**config.mk**
```make
export PLATFORM = asap7
export DESIGN_NAME = mux_scan_ctrl
export DESIGN_NICKNAME = d
export VERILOG_FILES = /design/src/rtl/mux_scan_ctrl.sv
export SDC_FILE = /design/constraint.sdc
export NUM_CORES = 1
export LEC_CHECK = 0
export ABC_CLOCK_PERIOD_IN_PS = 291
export BUFFER_PORTS_ARGS = -buffer_cell BUFx2_ASAP7_75t_R
export CELL_PAD_IN_SITES_DETAIL_PLACEMENT = 0
export CELL_PAD_IN_SITES_GLOBAL_PLACEMENT = 2
export CORE_ASPECT_RATIO = 0.5
export CORE_UTILIZATION = 40
export CORNER = BC
export DETAILED_ROUTE_END_ITERATION = 10
export PLACE_DENSITY_LB_ADDON = 0.08
export SLEW_MARGIN = 20
export SYNTH_ARGS = -nofsm -noshare
export SYNTH_HDL_FRONTEND = slang
export SYNTH_SLANG_ARGS = --single-unit
```
**constraint.sdc**
```tcl
# times in ps, capacitances in fF
create_clock -name clk -period 291 [get_ports clk]
set_input_delay 0 -clock clk [delete_from_list [all_inputs] [get_ports clk]]
set_output_delay 0 -clock clk [all_outputs]
set_load 5 [all_outputs]
```
**src/rtl/mux_scan_ctrl.sv**
```systemverilog
// Scan controller for a downstream 4:1 mux: steps the select lines over four
// channels, waits SETTLE cycles per channel, samples each one and presents a 4-bit word.
module mux_scan_ctrl #(
    parameter int unsigned SETTLE = 2
) (
    input  logic       clk,
    input  logic       rst_n,
    input  logic       start,
    input  logic       continuous,
    input  logic       d,
    output logic       s0,
    output logic       s1,
    output logic [3:0] word,
    output logic       word_valid,
    input  logic       word_ready,
    output logic       busy
);

    typedef enum logic [1:0] {
        ST_IDLE   = 2'd0,
        ST_SETTLE = 2'd1,
        ST_SAMPLE = 2'd2,
        ST_HOLD   = 2'd3
    } state_t;

    localparam logic [3:0] RELOAD = 4'(SETTLE - 1);

    state_t      state_r, state_s;
    logic [1:0]  ch_r, ch_s;
    logic [3:0]  cnt_r, cnt_s;
    logic [3:0]  cap_r, cap_s;
    logic [3:0]  word_r, word_s;
    logic        valid_r, valid_s;
    logic        busy_r, busy_s;

    // State and datapath registers; reset discards any partial capture.
    always_ff @(posedge clk or negedge rst_n) begin
        if (!rst_n) begin
            state_r <= ST_IDLE;
            ch_r    <= 2'd0;
            cnt_r   <= 4'd0;
            cap_r   <= 4'd0;
            word_r  <= 4'd0;
            valid_r <= 1'b0;
            busy_r  <= 1'b0;
        end else begin
            state_r <= state_s;
            ch_r    <= ch_s;
            cnt_r   <= cnt_s;
            cap_r   <= cap_s;
            word_r  <= word_s;
            valid_r <= valid_s;
            busy_r  <= busy_s;
        end
    end

    // Next-state and next-register computation for the scan sequence.
    always_comb begin
        state_s = state_r;
        ch_s    = ch_r;
        cnt_s   = cnt_r;
        cap_s   = cap_r;
        word_s  = word_r;
        valid_s = valid_r;
        case (state_r)
            ST_IDLE: begin
                ch_s = 2'd0;
                if (start) begin
                    cnt_s   = RELOAD;
                    state_s = ST_SETTLE;
                end else begin
                    state_s = ST_IDLE;
                end
            end
            ST_SETTLE: begin
                if (cnt_r == 4'd0) begin
                    state_s = ST_SAMPLE;
                end else begin
                    cnt_s = cnt_r - 4'd1;
                end
            end
            ST_SAMPLE: begin
                cap_s[ch_r] = d;
                // The last channel's bit is folded in directly so word is complete on HOLD entry.
                if (ch_r == 2'd3) begin
                    word_s  = {d, cap_r[2:0]};
                    valid_s = 1'b1;
                    state_s = ST_HOLD;
                end else begin
                    ch_s    = ch_r + 2'd1;
                    cnt_s   = RELOAD;
                    state_s = ST_SETTLE;
                end
            end
            ST_HOLD: begin
                if (word_ready) begin
                    valid_s = 1'b0;
                    ch_s    = 2'd0;
                    if (continuous) begin
                        cnt_s   = RELOAD;
                        state_s = ST_SETTLE;
                    end else begin
                        state_s = ST_IDLE;
                    end
                end else begin
                    state_s = ST_HOLD;
                end
            end
            default: begin
                state_s = ST_IDLE;
                ch_s    = 2'd0;
                cnt_s   = 4'd0;
                valid_s = 1'b0;
            end
        endcase
        busy_s = (state_s != ST_IDLE);
    end

    assign s0         = ch_r[1];
    assign s1         = ch_r[0];
    assign word       = word_r;
    assign word_valid = valid_r;
    assign busy       = busy_r;

endmodule

```
==> impl_summary.md, run 1 <==
Timing
Across the routed clock network, the largest skew measured is approximately 3.2 ps. The final-layout worst hold slack is ~0.88 ps. The slew of the pin with the lowest slew margin is between 70 and 80 ps.

The setup total negative slack is 0 ps. The worst path needs ~210 ps of the cycle, external delays included. The worst slew margin relative to its limit is between 70 and 80%.

The post-route fraction of the period consumed by the critical path is between 70% and 80%. After layout, the worst setup slack is 83.9 ps. The final number of hold-violating endpoints was 0.

Derived from the worst setup path, the maximum achievable clock frequency is 4830 MHz. The count of final max-slew check failures is 0. Setup repair after global routing left no endpoint under its margin.

Setup violations remaining at the end of the flow were counted as 0.

Routing
The sum of M4 wire segment lengths after detailed routing is 22 um. After detailed routing, the M3 layer carries between 100 and 150 um of wire. Once detail routing completed, the nets flagged for antenna violations numbered 0. For this run, the detailed router's first-pass iteration total came to 4. After detailed routing, the wire length on M2 is 92 um.

The number of remaining DRC errors is 0. The post-detailed-route wirelength per cell is 1.47 um. The detail-routed via count per cell is between 5 and 6. The detailed-route wire length is between 200 and 250 um. The via total after detailed routing is between 900 and 1000. After the first detailed-routing iteration, the DRC count stood at 22.

Clock network
TritonCTS created 3 clock buffers. The number of H-tree branching levels is 1. The count of clock tree sinks is 17. The number of resized instances in the post-cts repair step is 0. In this run the deepest clock path goes through 2 buffers. The clock tree root driver cell is BUFx2_ASAP7_75t_R. Buffers added to address setup during post-CTS repair amount to 0. The number of buffers inserted for hold repair after clock tree synthesis is 8. Clock-pin slew was measured on the worst setup and hold paths at around 22 ps. The later pin in the worst-skew pair is clocked with a latency of 33 ps. TritonCTS built the clock tree.

Die
14 I/O pins were placed. Measured along the y axis, the die boundary spans 6.08 um. The starting density of the core is between 40% and 50%. The floorplan step defined a die boundary enclosing a little over 60 sq um. In this run the standard cell core region covers 30.6 sq um. In this run the core area contains 14 standard-cell rows.

The die is 10.2 um wide.

Layout
The fraction of layout instances using a drive strength above 1 is a little under a third. The number of antenna diodes in the final layout is 0. The layout has around 160 filler cells. The area growth from synthesis to layout is 22.5%. The final layout contains 138 nets. The most common cell after layout, fill and taps aside is BUFx2_ASAP7_75t_R. The library cells used most frequently in the layout, excluding fill and tap cells, are BUFx2_ASAP7_75t_R (24), INVx1_ASAP7_75t_R (18), DFFASRHQNx1_ASAP7_75t_R (17), TIEHIx1_ASAP7_75t_R (17), NAND2x1_ASAP7_75t_R (10). The fraction of the core area covered by cells at the end of the flow is between 50% and 60%.

Worst setup path
STA classifies the critical path startpoint as a register. The worst path arrival time is about 230 ps. The maximum fanout along the worst path is 13. The required time at the endpoint of the critical path is approximately 310 ps. The critical path is of the register to register type.

STA classifies the critical path endpoint as a register.

Placement
Input and output buffers added on the ports amount to 13. The post-placement setup slack is ~90 ps. The total half-perimeter wirelength after legalization and detailed placement is roughly 170 um. The last weighted congestion value of the routability-driven placer is roughly 0.53.

Global routing
The total congestion overflow after global routing is 0. The first-pass GRT wire length is around 380 um. The number of global-route vias before repair is around 900. The maximum number of pins on one net before global-route repair is 18. Global routing consumed, over all layers together, ~5% of the routing resources.

Power
After layout, the design draws a total of roughly 0.39 mW. The worst voltage drop across the vdd grid is ~0.0038 V. The reported leakage power is roughly 7.4 nW. In this run the power density over the cells is 23700 nW/um^2.

Status
The flow ran to the end, and the final reports show no timing, DRC or antenna violations.

Hold path
In this run the worst hold path is classified as input pin to register.

Logic synthesis
The number of distinct library cell variants in the gate-level netlist after synthesis is 26. The number of instances in the synthesized netlist is 95. The synthesis-stage register bit count is 17.

The number of synthesis warnings is 1. The cell area that synthesis handed to floorplanning was roughly 13 sq um. The mean post-synth cell area is about 0.14 sq um.

Of the synthesized area, sequential elements account for 48.4%.

Run
Max-cap violations in this run came to 0.
-- cell families (layout without fill, tap and decap cells) --
family,Yosys count,after routing,synth area share [%]
compound gates,20,20,17.6
buf+inv,23,43,9.63
flops,17,17,48.4
other cells,1,17,0.328
simple gates,34,34,24.1
-- per-stage QoR --
| stage | instance area (sq um) | instances |
|---|---|---|
| after floorplan | 14.0 | 111 |
| after global placement | 15.3 | 147 |
| after detailed placement | 15.3 | 147 |
| after CTS | 16.3 | 159 |
| after global routing | 16.3 | 159 |
| final | 16.3 | 159 |
-- sequential cells by signal, summed over array words and instances, names as in the netlist --
| signal | cells |
|---|---|
| busy | 1 |
| cap_r | 3 |
| ch_r | 2 |
| cnt_r | 4 |
| state_r | 2 |
| word | 4 |
| word_valid | 1 |
-- cell type report --
cell class | instances | area (sq um) | area share [%]
sequential | 17 | 6.44 | 39.5
multi-input combinational | 54 | 5.55 | 34.0
timing repair buffer | 21 | 1.53 | 9.38
tap | 28 | 0.816 | 5.00
inverter | 18 | 0.787 | 4.82
tie | 17 | 0.744 | 4.55
clock buffer | 4 | 0.452 | 2.77
-- cells in the mapped netlist --
cell type,instances,area [sq um]
OR2x2_ASAP7_75t_R,1,0.0875
OA22x2_ASAP7_75t_R,1,0.146
AND2x2_ASAP7_75t_R,1,0.0875
OR3x1_ASAP7_75t_R,5,0.437
OR4x1_ASAP7_75t_R,1,0.102
AO221x2_ASAP7_75t_R,1,0.160
OA211x2_ASAP7_75t_R,2,0.233
BUFx4f_ASAP7_75t_R,1,0.117
BUFx6f_ASAP7_75t_R,1,0.146
OA21x2_ASAP7_75t_R,6,0.612
AO21x1_ASAP7_75t_R,6,0.525
AND5x1_ASAP7_75t_R,1,0.117
AOI21x1_ASAP7_75t_R,2,0.233
AND4x1_ASAP7_75t_R,2,0.204
OA31x2_ASAP7_75t_R,2,0.437
BUFx3_ASAP7_75t_R,1,0.0875
TIEHIx1_ASAP7_75t_R,1,0.0437
AND3x1_ASAP7_75t_R,3,0.262
NOR2x1_ASAP7_75t_R,7,0.612
NAND3x1_ASAP7_75t_R,1,0.160
DFFASRHQNx1_ASAP7_75t_R,17,6.44
INVx1_ASAP7_75t_R,18,0.787
NAND2x2_ASAP7_75t_R,1,0.146
OR5x1_ASAP7_75t_R,1,0.117
BUFx2_ASAP7_75t_R,2,0.146
NAND2x1_ASAP7_75t_R,10,0.875
-- power by group --
part           internal, mW  leakage (nW)  total [mW]  switching, mW
Clock                0.0371         0.359      0.0662         0.0291
Combinational        0.0798          5.21       0.167         0.0873
Sequential            0.113          1.84       0.153         0.0408
Total                 0.230          7.41       0.387          0.157
-- layer usage --
layer	GRT usage, %	part of all wire, %
M2	10.5	39
M3	10.2	47
M4	2.67	9.4
M5	1.19	3.0
M6	0	0
M7	0	0
-- critical path, cell delays in order (launching register included) --
cell,delay (ps)
DFFASRHQNx1_ASAP7_75t_R,77
INVx1_ASAP7_75t_R,28
OR5x1_ASAP7_75t_R,45
NAND3x1_ASAP7_75t_R,19
AO221x2_ASAP7_75t_R,26
-- worst paths after layout --
kind                                       from              endpoint  slack [ps]  depth (start not counted)
hold reg to reg            cnt_r[3]$_DFFE_PN0P_  cnt_r[3]$_DFFE_PN0P_          44                          1
setup / recovery           state_r[1]$_DFF_PN0_  cnt_r[1]$_DFFE_PN0P_          84                          4
max in group asynchronous                 rst_n        busy$_DFF_PN0_         272                          4
setup reg to reg           state_r[1]$_DFF_PN0_  cnt_r[1]$_DFFE_PN0P_          84                          4
min in group asynchronous                 rst_n   ch_r[0]$_DFFE_PN0P_           4                          4
hold / removal                       continuous  state_r[0]$_DFF_PN0_         0.9                          4
Power figures use the tool's default switching activity.
==> run 2: changes to the inputs <==
ABC_AREA = 1   (was default)
ABC_CLOCK_PERIOD_IN_PS = 202   (was 291)
CORE_UTILIZATION = 38   (was 40)
clock period = 202 ps   (was 291 ps; I/O delays follow)
==> impl_summary.md, run 2 <==
Logic synthesis
The number of instances in the synthesized netlist is 109 (+15%). The number of distinct library cell variants in the gate-level netlist after synthesis is 20 (-23%). The most used flip-flop cell after synthesis is DFFASRHQNx1_ASAP7_75t_R. The XOR/XNOR share of the synthesized area came to 0% (unchanged). The proportion of synthesized flip-flops having asynchronous set or reset is 100% (unchanged).

The area fraction in compound gates after synthesis is 13.8% (-3.8 points). By count the netlist is led by INVx1_ASAP7_75t_R (19), DFFASRHQNx1_ASAP7_75t_R (17), NOR2x1_ASAP7_75t_R (13). The synthesis-stage register bit count is 17 (unchanged).

The cell type with the largest total area after synthesis is DFFASRHQNx1_ASAP7_75t_R. The adder-cell share of the synthesized area is 0% (unchanged). The number of synthesis warnings is 1 (unchanged). The main combinational cell family by area after synthesis is simple AND/OR/NAND/NOR gates. In the post-synthesis netlist, the biggest area contributors are DFFASRHQNx1_ASAP7_75t_R (42%), NAND2x2_ASAP7_75t_R (9.6%), NOR2x1_ASAP7_75t_R (7.5%).

The part of the Yosys area used for sequential elements is 42.4% (-6.0 points). The post-synth design cell area came to 15.2 sq um (+14%). The most common cell in the synthesized netlist is INVx1_ASAP7_75t_R. The synthesized-area fraction occupied by and/or/nand/nor cells is 34.8% (+11 points).

The area share of the leading cell type in the synthesized netlist came to 42.4% (-6.0 points). The mean post-synth cell area is 0.140 sq um (-0.54%).

Clock network
The CTS tree is built. The clock transition at the registers of the reported paths came to 24 ps (+2 ps). The number of resized instances in the post-cts repair step is 0 (unchanged).

The clock tree root driver cell is BUFx2_ASAP7_75t_R. The clock latency at the later pin of the worst-skew pair is 33 ps (about the same). The total CTS buffers came to 3 (unchanged). The number of H-tree branching levels is 1 (unchanged). The buffer depth of the longest clock path is 2 (unchanged).

The count of clock tree sinks is 17 (unchanged). The buffer count from post-CTS setup fixing is 0 (unchanged).

Die
The number of primary I/O pins is 14 (unchanged). The width of the die is 10.9 um (+7.7%). The height of the die is 6.47 um (+6.4%). The number of rows in the core area was 16 (+2). The standard cell core area is 38.5 sq um (+26%). The starting density of the core is 39.5% (-4.0 points). The die footprint is 70.9 sq um (+15%).

Layout
The layout net count is 157 (+14%). The sequential standard cell area came to 6.44 sq um (unchanged). Compared with the post-synthesis result, the final layout area differs by 22.7%. The fraction of layout instances using a drive strength above 1 was 31.3% (+0.80 points). The area of the multi-input gates is 7.39 sq um (+33%). Leaving out fill and tap cells, the most frequent cells in the layout are BUFx2_ASAP7_75t_R (23), INVx1_ASAP7_75t_R (19), DFFASRHQNx1_ASAP7_75t_R (17), TIEHIx1_ASAP7_75t_R (17), NOR2x1_ASAP7_75t_R (13). The number of inserted diodes came to 0 (unchanged). The filler cell count is 225 (+37%). Leaving out fill and tap cells, the most frequent cell in the layout is BUFx2_ASAP7_75t_R. The total non-filler cell area in the finished layout is 18.7 sq um (+14%).

Placement
The last weighted congestion value of the routability-driven placer is 0.475 (-11%). The number of I/O port buffers was 13 (unchanged). The total half-perimeter wirelength after legalization and detailed placement is 190 um (+8.6%). The instance area at placement is 17.7 sq um (+16%).

Routing
The post-detailed-route wirelength per cell came to 1.26 um (-14%). The detail-routed via count per cell was 5.24 (-10%). The iteration count of the initial detailed-routing pass came to 2 (-2). The number of remaining DRC errors is 0 (unchanged). The final antenna-violating net count came to 0 (unchanged). The via total after detailed routing is 954 (+2.8%). The number of DRC markers in iteration 0 was 25 (+14%). The detailed-route wire length is 230 um (-1.7%).

Global routing
The total congestion overflow after global routing is 0 (unchanged). The first-pass GRT wire length is 410 um (+7.3%). The number of global-route vias before repair came to 952 (+7.3%). The maximum number of pins on one net before global-route repair is 18 (unchanged). The global routing usage summed across all routing layers was 4.60% (-0.43 points).

Worst setup path
The flop-to-flop setup slack is 28 ps (-56 ps). The type of the setup path with the least slack is register to register. STA classifies the critical path startpoint as a register. STA classifies the critical path endpoint as a register. The depth of the worst register-to-register path is 6 (+2).

The maximum fanout along the worst path was 8 (-5). The worst path arrival time is 197 ps (-32 ps). The startpoint of the worst-slack reg-to-reg timing path is state_r[0]$_DFF_PN0_. The required time at the endpoint of the critical path is 225 ps (-88 ps). The endpoint identified for the worst register-to-register timing path is cnt_r[1]$_DFFE_PN0P_.

Hold path
The start point of the worst min-delay path is d. The worst hold path cell count was 5 (+1). In this run the worst hold path is classified as input pin to register. The endpoint of the worst hold-timing path is cap_r[0]$_DFFE_PN0P_.

Power
The worst voltage drop across the vdd grid is 0.00698 V (+85%). The reported leakage power is 9.07 nW (+22%). The cell area power density is 33700 nW/um^2 (+42%). The total design power was 0.628 mW (+62%).

Timing
The number of setup violations in the final report is 0 (unchanged). The setup total negative slack is 0 ps (unchanged). The minimum clock period after layout is 174 ps (-33.1 ps). The final-layout worst hold slack came to 1.55 ps (+0.666 ps). The count of final max-slew check failures is 0 (unchanged). The post-route fraction of the period consumed by the critical path is 86.2% (+15 points). The maximum clock frequency is 5750 MHz (+19%). The worst slew margin relative to its limit is 79.7% (+4.3 points). The worst clock skew was 2.45 ps (-0.698 ps). Setup repair after global routing left no endpoint under its margin. The slew of the pin with the lowest slew margin came to 65.1 ps (-13.6 ps). The final number of hold-violating endpoints came to 0 (unchanged).

Status
The run finished with clean final reports.

Run
The number of violations of the max-capacitance limit is 0 (unchanged).
## run 2: changes by cell type after synthesis, sizes merged, moves of 2 or more
cell   change
AO21       +6
NOR3       +2
NOR2      +11
INV        +4
AND4       -2
OA31       -2
OA21       -6
AOI21      +3
OR3        -5
NAND2      +9
OAI21      +3
BUF        -4
## run 2: report_power, final
group / total [mW] / switching [mW] / internal, mW
logic: 0.327 / 0.209 / 0.118
registers: 0.205 / 0.0462 / 0.158
clock network: 0.0966 / 0.0431 / 0.0535
## run 2: kinds of logic (layout without fill, tap and decap cells)
group / Yosys count / in the layout
AOI/OAI and AO/OA: 21 / 21
buffers and inverters: 23 / 48
DFF: 17 / 17
other: 1 / 17
and+or+nand+nor: 47 / 47
## run 2: layer usage
| metal | routed length (um) | part of all wire, % | vias up | GRT usage (%) |
|---|---|---|---|---|
| M5 | 7 | 3.0 | 0 | 1.42 |
| M1 | - | - | 397 | - |
| M2 | 102 | 44 | 521 | 9.93 |
| M4 | 10 | 4.3 | 9 | 1.84 |
| M7 | 0 | 0 | - | 0 |
| M6 | 0 | 0 | 0 | 0 |
| M3 | 109 | 47 | 27 | 9.23 |
## run 2: area by class of cell
class	instances	share of cell area, %
tap	32	5.00
clock buffer	4	2.42
multi-input combinational	68	39.6
sequential	17	34.5
timing repair buffer	22	8.75
inverter	22	5.70
tie	17	3.98
## run 2: per-stage QoR
stage / instances / util [%] / worst slack, ps
floorplan: 125 / - / 31.8
global placement: 171 / 46.0 / 31.4
detailed placement: 171 / 46.0 / 29.4
CTS: 182 / 48.5 / 27.9
global route: 182 / 48.5 / 21.5
finish: 182 / 48.5 / 28.0
## run 2: worst max-delay path by stage
| stage | startpoint | to | cells past startpoint |
|---|---|---|---|
| 3_5_place_dp | state_r[0]$_DFF_PN0_ | cnt_r[1]$_DFFE_PN0P_ | 6 |
| 3_3_place_gp | state_r[0]$_DFF_PN0_ | cnt_r[1]$_DFFE_PN0P_ | 6 |
| 2_1_floorplan | state_r[0]$_DFF_PN0_ | cnt_r[2]$_DFFE_PN0P_ | 7 |
| 5_1_grt | state_r[0]$_DFF_PN0_ | cnt_r[1]$_DFFE_PN0P_ | 6 |
| 6_report | state_r[0]$_DFF_PN0_ | cnt_r[1]$_DFFE_PN0P_ | 6 |
| 4_1_cts | state_r[0]$_DFF_PN0_ | cnt_r[1]$_DFFE_PN0P_ | 6 |
## run 2: critical path: stages, from the launching register on
cell and delay, ps:
DFFASRHQNx1_ASAP7_75t_R 70, INVx4_ASAP7_75t_R 14, NAND2x2_ASAP7_75t_R 22, NOR3x1_ASAP7_75t_R 18, NOR2x2_ASAP7_75t_R 16, NAND3x1_ASAP7_75t_R 12, NAND2x2_ASAP7_75t_R 9
## run 2: repair_timing
action                                  in CTS  in global routing
endpoints found under the hold margin       23                  0
endpoints found under the setup margin       0                  0
hold buffers                                 7                  0
==> run 3: changes to the inputs <==
BUFFER_PORTS_ARGS = default   (was -buffer_cell BUFx2_ASAP7_75t_R)
CORE_UTILIZATION = 41   (was 38)
DONT_BUFFER_PORTS = 1   (was default)
REMOVE_ABC_BUFFERS = 1   (was default)
==> impl_summary.md, run 3 (synthesis gave the netlist of run 2 again) <==
Layout
The layout net count was 153 (-2.5%). Leaving out fill and tap cells, the most frequent cell in the layout is INVx1_ASAP7_75t_R. The post-synthesis to final-layout area growth is 20.6%. The fraction of layout instances using a drive strength above 1 is 29.5% (-1.9 points). The total non-filler cell area in the finished layout came to 18.3 sq um (-1.7%).

The fraction of the core area covered by cells at the end of the flow came to 52.7% (+4.3 points). The number of inserted diodes is 0 (unchanged). Leaving out fill and tap cells, the most frequent cells in the layout are INVx1_ASAP7_75t_R (19), DFFASRHQNx1_ASAP7_75t_R (17), TIEHIx1_ASAP7_75t_R (17), BUFx2_ASAP7_75t_R (17), NOR2x1_ASAP7_75t_R (13).

Power
The cell area power density is 34700 nW/um^2 (+3.0%). The clock power share is 15.2% (-0.2 points). The net switching power was 0.302 mW (+1.0%). The worst voltage drop across the vdd grid is 0.00664 V (-4.8%). The share of total power consumed by net switching is 47.4% (-0.079 points). The reported leakage power is 8.91 nW (-1.7%). The sequential share of power is 31.4% (-1.2 points). The cell-internal power was 0.334 mW (+1.4%). The power share of the combinational group is 53.3% (+1.2 points).

Global routing
The first-pass GRT wire length is 415 um (+1.2%). The total congestion overflow after global routing was 0 (unchanged). The global routing usage summed across all routing layers is 4.96% (+0.37 points). The number of global-route vias before repair is 922 (-3.2%). The maximum number of pins on one net before global-route repair is 18 (unchanged).

Timing
The count of final max-slew check failures came to 0 (unchanged). The number of setup violations in the final report is 0 (unchanged). The final number of hold-violating endpoints is 0 (unchanged).

Setup repair after global routing left no endpoint under its margin. The post-route fraction of the period consumed by the critical path is 86.4% (+0.27 points). The worst clock skew is 4.06 ps (+1.60 ps).

The minimum clock period after layout is 175 ps (+0.546 ps). The slew of the pin with the lowest slew margin is 66.2 ps (+1.07 ps). The worst slew margin relative to its limit was 79.3% (-0.33 points). The worst-case setup margin in the final layout is 27.4 ps (-0.546 ps).

The maximum clock frequency was 5730 MHz (-0.31%). The setup total negative slack is 0 ps (unchanged). The final-layout worst hold slack was 1.89 ps (+0.343 ps).

Clock network
TritonCTS built the clock tree. The count of clock tree sinks is 17 (unchanged). The buffer depth of the longest clock path came to 2 (unchanged). The total CTS buffers is 3 (unchanged). The clock latency at the later pin of the worst-skew pair is 35 ps (+2 ps). The buffer count from post-CTS setup fixing is 0 (unchanged). The clock transition at the registers of the reported paths is 26 ps (+2 ps).

The number of H-tree branching levels is 1 (unchanged). The tree is rooted in a BUFx2_ASAP7_75t_R. The number of resized instances in the post-cts repair step is 0 (unchanged).

Routing
The sum of M4 wire segment lengths after detailed routing was 16 um (+60%). The number of DRC markers in iteration 0 is 20 (-20%). The post-detailed-route wirelength per cell is 1.40 um (+11%). The routed wire length on M3 is 114 um (+4.6%). The final antenna-violating net count was 0 (unchanged). The total routed wire length on the M2 layer was 109 um (+6.9%). The detailed-route wire length was 247 um (+7.4%).

The iteration count of the initial detailed-routing pass is 3 (+1). The number of remaining DRC errors is 0 (unchanged). The detail-routed via count per cell was 5.35 (+2.1%). The via total after detailed routing is 942 (-1.3%).

Worst setup path
The type of the setup path with the least slack is register to register. The maximum fanout along the worst path is 8 (unchanged). The maximum cell stage delay along the critical path is 70 ps (about the same).

The startpoint class of the critical path is a register. The critical path goes through INVx4 -> NAND2x2 -> NOR3x1 -> NOR2x2 -> NAND3x1 -> NAND2x2. The largest individual stage delay along the critical path comes from the cell DFFASRHQNx1_ASAP7_75t_R. The worst path arrival time is 197 ps (about the same). The worst setup path is captured at a register. The depth of the worst register-to-register path is 6 (unchanged). The cell that appears most often on the critical path is NAND2x2_ASAP7_75t_R. The required time at the endpoint of the critical path is 225 ps (about the same).

Placement
The total half-perimeter wirelength after legalization and detailed placement came to 188 um (-1.1%). The instance area at placement is 16.9 sq um (-4.7%). The last weighted congestion value of the routability-driven placer is 0.488 (+2.8%).

The post-placement setup slack is 29.0 ps (-0.384 ps). The number of I/O port buffers is 0 (-13).

Die
The width of the die is 10.6 um (-3.1%). The height of the die was 6.31 um (-2.6%). The number of rows in the core area came to 15 (-1). The die footprint is 66.9 sq um (-5.6%). The starting density of the core is 43.7% (+4.2 points). The number of primary I/O pins is 14 (unchanged). The standard cell core area is 34.8 sq um (-9.7%).

Run
The number of violations of the max-capacitance limit is 0 (unchanged).

Hold path
The worst hold path belongs to the class input pin to register. The worst hold path cell count is 4 (-1).

Status
The run finished with clean final reports.
[run 3: cell types whose count changed in the layout (fill, tap and decap cells not counted), sizes merged]
cell | previous run | this run
BUF | 26 | 22
[run 3: per-stage QoR]
stage / instances / total power [mW]
floorplan: 124 / 0.491
global placement: 158 / 0.526
detailed placement: 158 / 0.527
CTS: 176 / 0.641
global route: 176 / 0.661
finish: 176 / 0.636
[run 3: critical path: cells and delay by family, from the launching register on]
family        cells  cell delay, ps
buf+inv           1              14
flops             1              70
simple gates      5              77
[run 3: area by class of cell]
cell class / count / area [sq um]
fillers: 208 / 16.4
multi-input cells: 68 / 7.39
flip-flops and latches: 17 / 6.44
repair buffers: 18 / 1.37
inverters: 22 / 1.06
well taps: 30 / 0.875
tie cells: 17 / 0.744
clock buffers: 4 / 0.452
[run 3: power by group through the flow]
| stage | sequential, mW | clock [mW] | combinational (mW) |
|---|---|---|---|
| final | 0.200 | 0.0967 | 0.339 |
| after global routing | 0.203 | 0.102 | 0.357 |
| after CTS | 0.200 | 0.0979 | 0.343 |
| after detailed placement | 0.204 | 0 | 0.323 |
| after global placement | 0.204 | 0 | 0.322 |
| after floorplan | 0.214 | 0 | 0.278 |
[run 3: final timing paths]
check                                startpoint                      to  slack [ps]
max                        state_r[0]$_DFF_PN0_    cnt_r[1]$_DFFE_PN0P_          27
min                                           d    cap_r[1]$_DFFE_PN0P_           2
min in group asynchronous                 rst_n  word_valid$_DFFE_PN0P_           5
max in group asynchronous                 rst_n    cnt_r[1]$_DFFE_PN0P_         182
max reg2reg                state_r[0]$_DFF_PN0_    cnt_r[1]$_DFFE_PN0P_          27
min reg2reg                cnt_r[3]$_DFFE_PN0P_    cnt_r[3]$_DFFE_PN0P_          39
[run 3: what timing repair did]
item	in CTS	in global routing
hold buffers	14	0
setup endpoints to repair	0	0
endpoints found under the hold margin	30	0
[run 3: layer usage]
layer / track usage [%] / share of wire (%) / vias to the layer above
M3: 9.23 / 46 / 22
M1: - / - / 389
M2: 11.4 / 44 / 522
M6: 0 / 0 / 0
M5: 1.27 / 2.8 / 0
M4: 2.44 / 6.5 / 9
M7: 0 / 0 / -
